===== src/rtl/hazard_ctrl.sv =====
// Hazard/stall controller: load-use bubbles, branch flushes, data-memory freeze with timeout.
// Optional HAZARD_PERF_EN macro adds free-running performance counters.
module hazard_ctrl #(
  parameter int REG_AW            = 5,
  parameter int LOAD_STALL_CYCLES = 1,
  parameter int FLUSH_CYCLES      = 1,
  parameter int MEM_TIMEOUT       = 255
) (
  input  logic              clk,
  input  logic              reset,
  input  logic [REG_AW-1:0] id_rs,
  input  logic [REG_AW-1:0] id_rt,
  input  logic              id_rs_used,
  input  logic              id_rt_used,
  input  logic [REG_AW-1:0] ex_rd,
  input  logic              ex_mem_read,
  input  logic              branch_taken,
  input  logic              mem_busy,
  output logic              wait_ID,
  output logic              pc_wr_en,
  output logic              flush_ID,
  output logic              bubble_EX,
  output logic              stall_EX,
  output logic              mem_timeout
`ifdef HAZARD_PERF_EN
  ,
  output logic [31:0]       perf_lu_cnt,
  output logic [31:0]       perf_flush_cnt,
  output logic [31:0]       perf_mem_cnt
`endif
);

  localparam int CNT_W = 2;
  localparam int TMO_W = 16;
  localparam logic [CNT_W-1:0] LD_RELOAD = CNT_W'(LOAD_STALL_CYCLES > 1 ? LOAD_STALL_CYCLES - 2 : 0);
  localparam logic [CNT_W-1:0] FL_RELOAD = CNT_W'(FLUSH_CYCLES > 1 ? FLUSH_CYCLES - 2 : 0);
  localparam logic [TMO_W-1:0] TMO_MAX   = TMO_W'(MEM_TIMEOUT);

  typedef enum logic [1:0] {RUN, LD_STALL, FLUSH, MEM_WAIT} state_t;

  state_t             state_q, state_d, sav_state_q, sav_state_d, eff_state;
  logic [CNT_W-1:0]   cnt_q, cnt_d, sav_cnt_q, sav_cnt_d, eff_cnt;
  logic [TMO_W-1:0]   tmo_cnt_q, tmo_cnt_d;
  logic               mem_timeout_q, mem_timeout_d;
  logic               lu;

  assign lu = ex_mem_read && (ex_rd != '0) &&
              ((id_rs_used && (id_rs == ex_rd)) || (id_rt_used && (id_rt == ex_rd)));

  // Leaving MEM_WAIT resumes the interrupted state as if the freeze never happened.
  assign eff_state = (state_q == MEM_WAIT) ? sav_state_q : state_q;
  assign eff_cnt   = (state_q == MEM_WAIT) ? sav_cnt_q   : cnt_q;

  always_comb begin
    state_d     = state_q;
    cnt_d       = cnt_q;
    sav_state_d = sav_state_q;
    sav_cnt_d   = sav_cnt_q;
    wait_ID     = 1'b0;
    pc_wr_en    = 1'b0;
    flush_ID    = 1'b0;
    bubble_EX   = 1'b0;
    stall_EX    = 1'b0;
    if (mem_busy) begin
      wait_ID  = 1'b1;
      stall_EX = 1'b1;
      state_d  = MEM_WAIT;
      if (state_q != MEM_WAIT) begin
        sav_state_d = state_q;
        sav_cnt_d   = cnt_q;
      end
    end else begin
      state_d = eff_state;
      cnt_d   = eff_cnt;
      if (branch_taken) begin
        flush_ID  = 1'b1;
        pc_wr_en  = 1'b1;
        bubble_EX = 1'b1;
        if (FLUSH_CYCLES > 1) begin
          state_d = FLUSH;
          cnt_d   = FL_RELOAD;
        end else begin
          state_d = RUN;
          cnt_d   = '0;
        end
      end else begin
        case (eff_state)
          LD_STALL: begin
            wait_ID   = 1'b1;
            bubble_EX = 1'b1;
            if (eff_cnt == '0) state_d = RUN;
            else               cnt_d   = eff_cnt - 1'b1;
          end
          FLUSH: begin
            flush_ID  = 1'b1;
            pc_wr_en  = 1'b1;
            bubble_EX = 1'b1;
            if (eff_cnt == '0) state_d = RUN;
            else               cnt_d   = eff_cnt - 1'b1;
          end
          default: begin
            state_d = RUN;
            if (lu) begin
              wait_ID   = 1'b1;
              bubble_EX = 1'b1;
              if (LOAD_STALL_CYCLES > 1) begin
                state_d = LD_STALL;
                cnt_d   = LD_RELOAD;
              end
            end else begin
              pc_wr_en = 1'b1;
            end
          end
        endcase
      end
    end
  end

  always_comb begin
    tmo_cnt_d     = '0;
    mem_timeout_d = mem_timeout_q;
    if (mem_busy) begin
      tmo_cnt_d = (tmo_cnt_q >= TMO_MAX) ? tmo_cnt_q : tmo_cnt_q + 1'b1;
      if (tmo_cnt_d == TMO_MAX) mem_timeout_d = 1'b1;
    end
  end

  assign mem_timeout = mem_timeout_q;

  always_ff @(posedge clk) begin
    if (!reset) begin
      state_q       <= RUN;
      cnt_q         <= '0;
      sav_state_q   <= RUN;
      sav_cnt_q     <= '0;
      tmo_cnt_q     <= '0;
      mem_timeout_q <= 1'b0;
    end else begin
      state_q       <= state_d;
      cnt_q         <= cnt_d;
      sav_state_q   <= sav_state_d;
      sav_cnt_q     <= sav_cnt_d;
      tmo_cnt_q     <= tmo_cnt_d;
      mem_timeout_q <= mem_timeout_d;
    end
  end

`ifdef HAZARD_PERF_EN
  logic [31:0] perf_lu_q, perf_lu_d, perf_flush_q, perf_flush_d, perf_mem_q, perf_mem_d;

  // A bubble without a flush can only come from a load-use stall.
  always_comb begin
    perf_lu_d    = perf_lu_q    + {31'd0, (bubble_EX && !flush_ID)};
    perf_flush_d = perf_flush_q + {31'd0, flush_ID};
    perf_mem_d   = perf_mem_q   + {31'd0, stall_EX};
  end

  always_ff @(posedge clk) begin
    if (!reset) begin
      perf_lu_q    <= '0;
      perf_flush_q <= '0;
      perf_mem_q   <= '0;
    end else begin
      perf_lu_q    <= perf_lu_d;
      perf_flush_q <= perf_flush_d;
      perf_mem_q   <= perf_mem_d;
    end
  end

  assign perf_lu_cnt    = perf_lu_q;
  assign perf_flush_cnt = perf_flush_q;
  assign perf_mem_cnt   = perf_mem_q;
`endif

endmodule


===== config.mk =====
export PLATFORM = asap7
export DESIGN_NAME = hazard_ctrl
export DESIGN_NICKNAME = d
export VERILOG_FILES = /design/src/rtl/hazard_ctrl.sv
export SDC_FILE = /design/constraint.sdc
export NUM_CORES = 1
export LEC_CHECK = 0
export ABC_CLOCK_PERIOD_IN_PS = 184
export BUFFER_PORTS_ARGS = -buffer_cell BUFx2_ASAP7_75t_R
export CORE_MARGIN = 3
export CORE_UTILIZATION = 30
export CORNER = BC
export CTS_BUF_LIST = BUFx4_ASAP7_75t_R BUFx8_ASAP7_75t_R
export DETAILED_ROUTE_END_ITERATION = 10
export PLACE_DENSITY_LB_ADDON = 0.08
export SLEW_MARGIN = 30
export SYNTH_ARGS = -nofsm -noshare
export SYNTH_HDL_FRONTEND = slang
export SYNTH_SLANG_ARGS = --single-unit

===== constraint.sdc =====
# times in ps, capacitances in fF
create_clock -name clk -period 184 [get_ports clk]
set_input_delay 18.4 -clock clk [delete_from_list [all_inputs] [get_ports clk]]
set_output_delay 18.4 -clock clk [all_outputs]
set_load 2 [all_outputs]

==> results.cfg <==
[clock_network]
clk-insertion-delay-late_ps = 39
cts_buffer_depth = 2
clock-sinks = 17
clk_pin_slew_worst_paths_ps = 15
cts_root_buf = BUFx4_ASAP7_75t_R
tritoncts = done
cts_inserted_buffers = 3
cts_htree_levels = 1

[detailed_routing]
routed_wl_um = 371
route.top_layer_used = M5
avgViaCountPerCell = 5.782
detail_route.wl_per_cell_um = 1.801
wl_m4_um = 57
ant_nets = 0
remaining_drc_errors = 0
via_count = 1191
m3RoutedLength_um = 156
drt_pass1_iterations = 3
wire_length_the_detailed_router_placed_on_m2_um = 129
initialDrtViolationCount = 20

[floorplan]
die_height_um = 13.15
fp.dieArea_um2 = 172.8
floorplan.initialDensity_pct = 32.09
core.rowCount = 25
chipWidth_um = 13.15
pin_count = 28
core_area_um2 = 47.75

[synth]
synth_area_per_cell_um2 = 0.1310
synth_simple_gate_area_share_pct = 23.79
synth_warnings = 1
synth-adder-area-share_pct = 0
synth_net_count = 139
synth_async_sr_flop_share_pct = 0
mapped_cells = 117
largest_area_contributor_in_the_netlist = DFFHQNx1_ASAP7_75t_R
synth_compound_gate_area_share_pct = 25.02
yosys_register_bits = 17
synth.top_cells.by_area = DFFHQNx1_ASAP7_75t_R, XNOR2x2_ASAP7_75t_R, OA21x2_ASAP7_75t_R
synth_comb_area_leader = compound AO/OA/AOI/OAI gates
synth.distinct_cells = 29
synth.top_cell.area_share_pct = 32.35
syn-cell-area_um2 = 15.32
synthFlopType = DFFHQNx1_ASAP7_75t_R
post_synthesis_share_of_cell_area_spent_on_xor_and_xnor_gates_pct = 12.65
synth-seq-area-share_pct = 32.35

[grt]
grt_start_max_net_pins = 13
globalRoute.totalOverflow = 0
track_usage_pct = 2.644
grt_first_pass_wirelength_um = 588
number_of_global_route_vias_before_repair = 1179

[sta]
final_hold_viol_count = 0
actual_slew_at_the_worst_max_slew_pin_ps = 43.91
post_route_setup_slack_ps = -10.54
fin_crit_sh_pct = 105.7
setup_repair_after_global_routing_missed_its_margin = yes
worst_hold_slack_ps = 2.999
setup_viol = 3
post-route-min-period_ps = 194.5
finClkSkew_ps = 2.185
totalNegativeSetupSlack_ps = -24.26
max_freq_ghz = 5.140
finalMaxSlewViolations = 0
worst_slew_margin_rel_pct = 86.28

[worst_setup_path]
signal_arrival_time_at_the_worst_endpoint_ps = 176
critical_path.max_fanout = 3
crit_required_ps = 166
cp-end-kind = output pin
critical_path_class = reg2out
timing.critical_path.from_type = register

[power]
vdd.ir_drop.worst_v = 0.003204
finalPower_uw = 315.3
power.density_nw_per_um2 = 15820
power_leakage_uw = 0.01261

[place]
place_ws_ps = 17.17
port-buffer-count = 27
routabilityCongestion = 0.4943
dp_hpwl_um = 308.4

[layout]
multi_input_area_um2 = 9.419
antenna_cells = 0
regArea_um2 = 4.986
area.growth.synth_to_final_pct = 30.06
final_layout_size_suffix_gt1_share_pct = 51.92
fillerInstances = 248
nNetsFinal = 179

[status]
outcome = finished, violations left
violations = setup timing

[job]
cap_violations = 0

[hold_path]
holdCritPathClass = in2reg
-- logic make-up (layout without fill, tap and decap cells) --
group | after synthesis | in the layout
buf+inv | 17 | 56
flops | 17 | 17
compound gates | 33 | 33
simple gates | 38 | 38
xor+xnor | 12 | 12
-- placed cells by master, fill, tap and decap left out, types with 6 or more instances in the layout --
cell | Yosys | final
AO21x1_ASAP7_75t_R | 7 | 7
NAND2x1_ASAP7_75t_R | 6 | 6
DFFHQNx1_ASAP7_75t_R | 17 | 15
OA211x2_ASAP7_75t_R | 6 | 6
BUFx3_ASAP7_75t_R | 1 | 14
INVx1_ASAP7_75t_R | 13 | 12
BUFx2_ASAP7_75t_R | 2 | 24
OA21x2_ASAP7_75t_R | 7 | 7
NOR2x1_ASAP7_75t_R | 6 | 6
XNOR2x2_ASAP7_75t_R | 11 | 11
-- flip-flops by register name (all words and copies together) (netlist names) --
| signal | cells |
|---|---|
| tmo_cnt_q | 8 |
| sav_cnt_q | 2 |
| state_q | 2 |
| sav_state_q | 2 |
| cnt_q | 2 |
| mem_timeout | 1 |
-- cell type report --
cell class | instances | area share [%]
well taps | 50 | 7.315
multi-input cells | 83 | 47.26
clock buffers | 3 | 1.536
inverters | 13 | 2.926
repair buffers | 39 | 15.65
flip-flops and latches | 17 | 25.02
clock inverters | 1 | 0.2926
-- stage by stage --
| step | util [%] | cell area [µm²] | std cells |
|---|---|---|---|
| 5_1_grt | 41.74 | 19.93 | 206 |
| 2_1_floorplan | - | 15.32 | 117 |
| 6_report | 41.74 | 19.93 | 206 |
| 3_3_place_gp | 39.02 | 18.63 | 193 |
| 3_5_place_dp | 39.02 | 18.63 | 193 |
| 4_1_cts | 41.34 | 19.74 | 204 |
-- routing by layer --
layer,vias to the layer above,global-route usage [%]
M3,54,4.320
M7,-,0
M1,491,-
M4,17,2.540
M2,629,5.023
M6,0,0
M5,0,1.257
-- cells in the mapped netlist (3+ instances only) --
cell and n:
AND2x2_ASAP7_75t_R 5, NOR2x1_ASAP7_75t_R 6, OR3x1_ASAP7_75t_R 4, AO32x1_ASAP7_75t_R 3
AND4x1_ASAP7_75t_R 3, XNOR2x2_ASAP7_75t_R 11, NAND2x1_ASAP7_75t_R 6, DFFHQNx1_ASAP7_75t_R 17
OA211x2_ASAP7_75t_R 6, AND3x1_ASAP7_75t_R 3, OR5x1_ASAP7_75t_R 3, OA21x2_ASAP7_75t_R 7
INVx1_ASAP7_75t_R 13, AOI21x1_ASAP7_75t_R 3, AO21x1_ASAP7_75t_R 7
-- worst max-delay path: stages, from the launching register on --
cell and delay, ps:
DFFHQNx1_ASAP7_75t_R 41, BUFx3_ASAP7_75t_R 18, OA21x2_ASAP7_75t_R 19, OA211x2_ASAP7_75t_R 24, AO221x1_ASAP7_75t_R 21, BUFx3_ASAP7_75t_R 15
-- final timing paths --
path,slack [ps],cells after the start,startpoint,end
worst max-delay path,-11,5,sav_state_q[1]$_SDFFE_PN0P_,wait_ID
worst min-delay path,3,3,branch_taken,cnt_q[1]$_SDFFE_PN0N_
worst max register to register,21,6,state_q[0]$_SDFF_PN0_,state_q[0]$_SDFF_PN0_
worst min register to register,42,1,cnt_q[1]$_SDFFE_PN0N_,cnt_q[1]$_SDFFE_PN0N_
-- what timing repair did --
item / in CTS / in global routing
hold buffers: 1 / 0
gates resized for setup: 6 / 1
endpoints found under the hold margin: 1 / 0
setup buffers: 6 / 2
pin swaps: 5 / 0
cloned: 0 / 0
endpoints found under the setup margin: 4 / 4
-- power breakdown --
group          internal, µW  switching, µW  total (µW)
clock network          40.9           47.1        88.0
registers               143           4.10         148
logic                  47.1           32.6        79.7
Note: power is estimated with default switching activity, not from simulation.
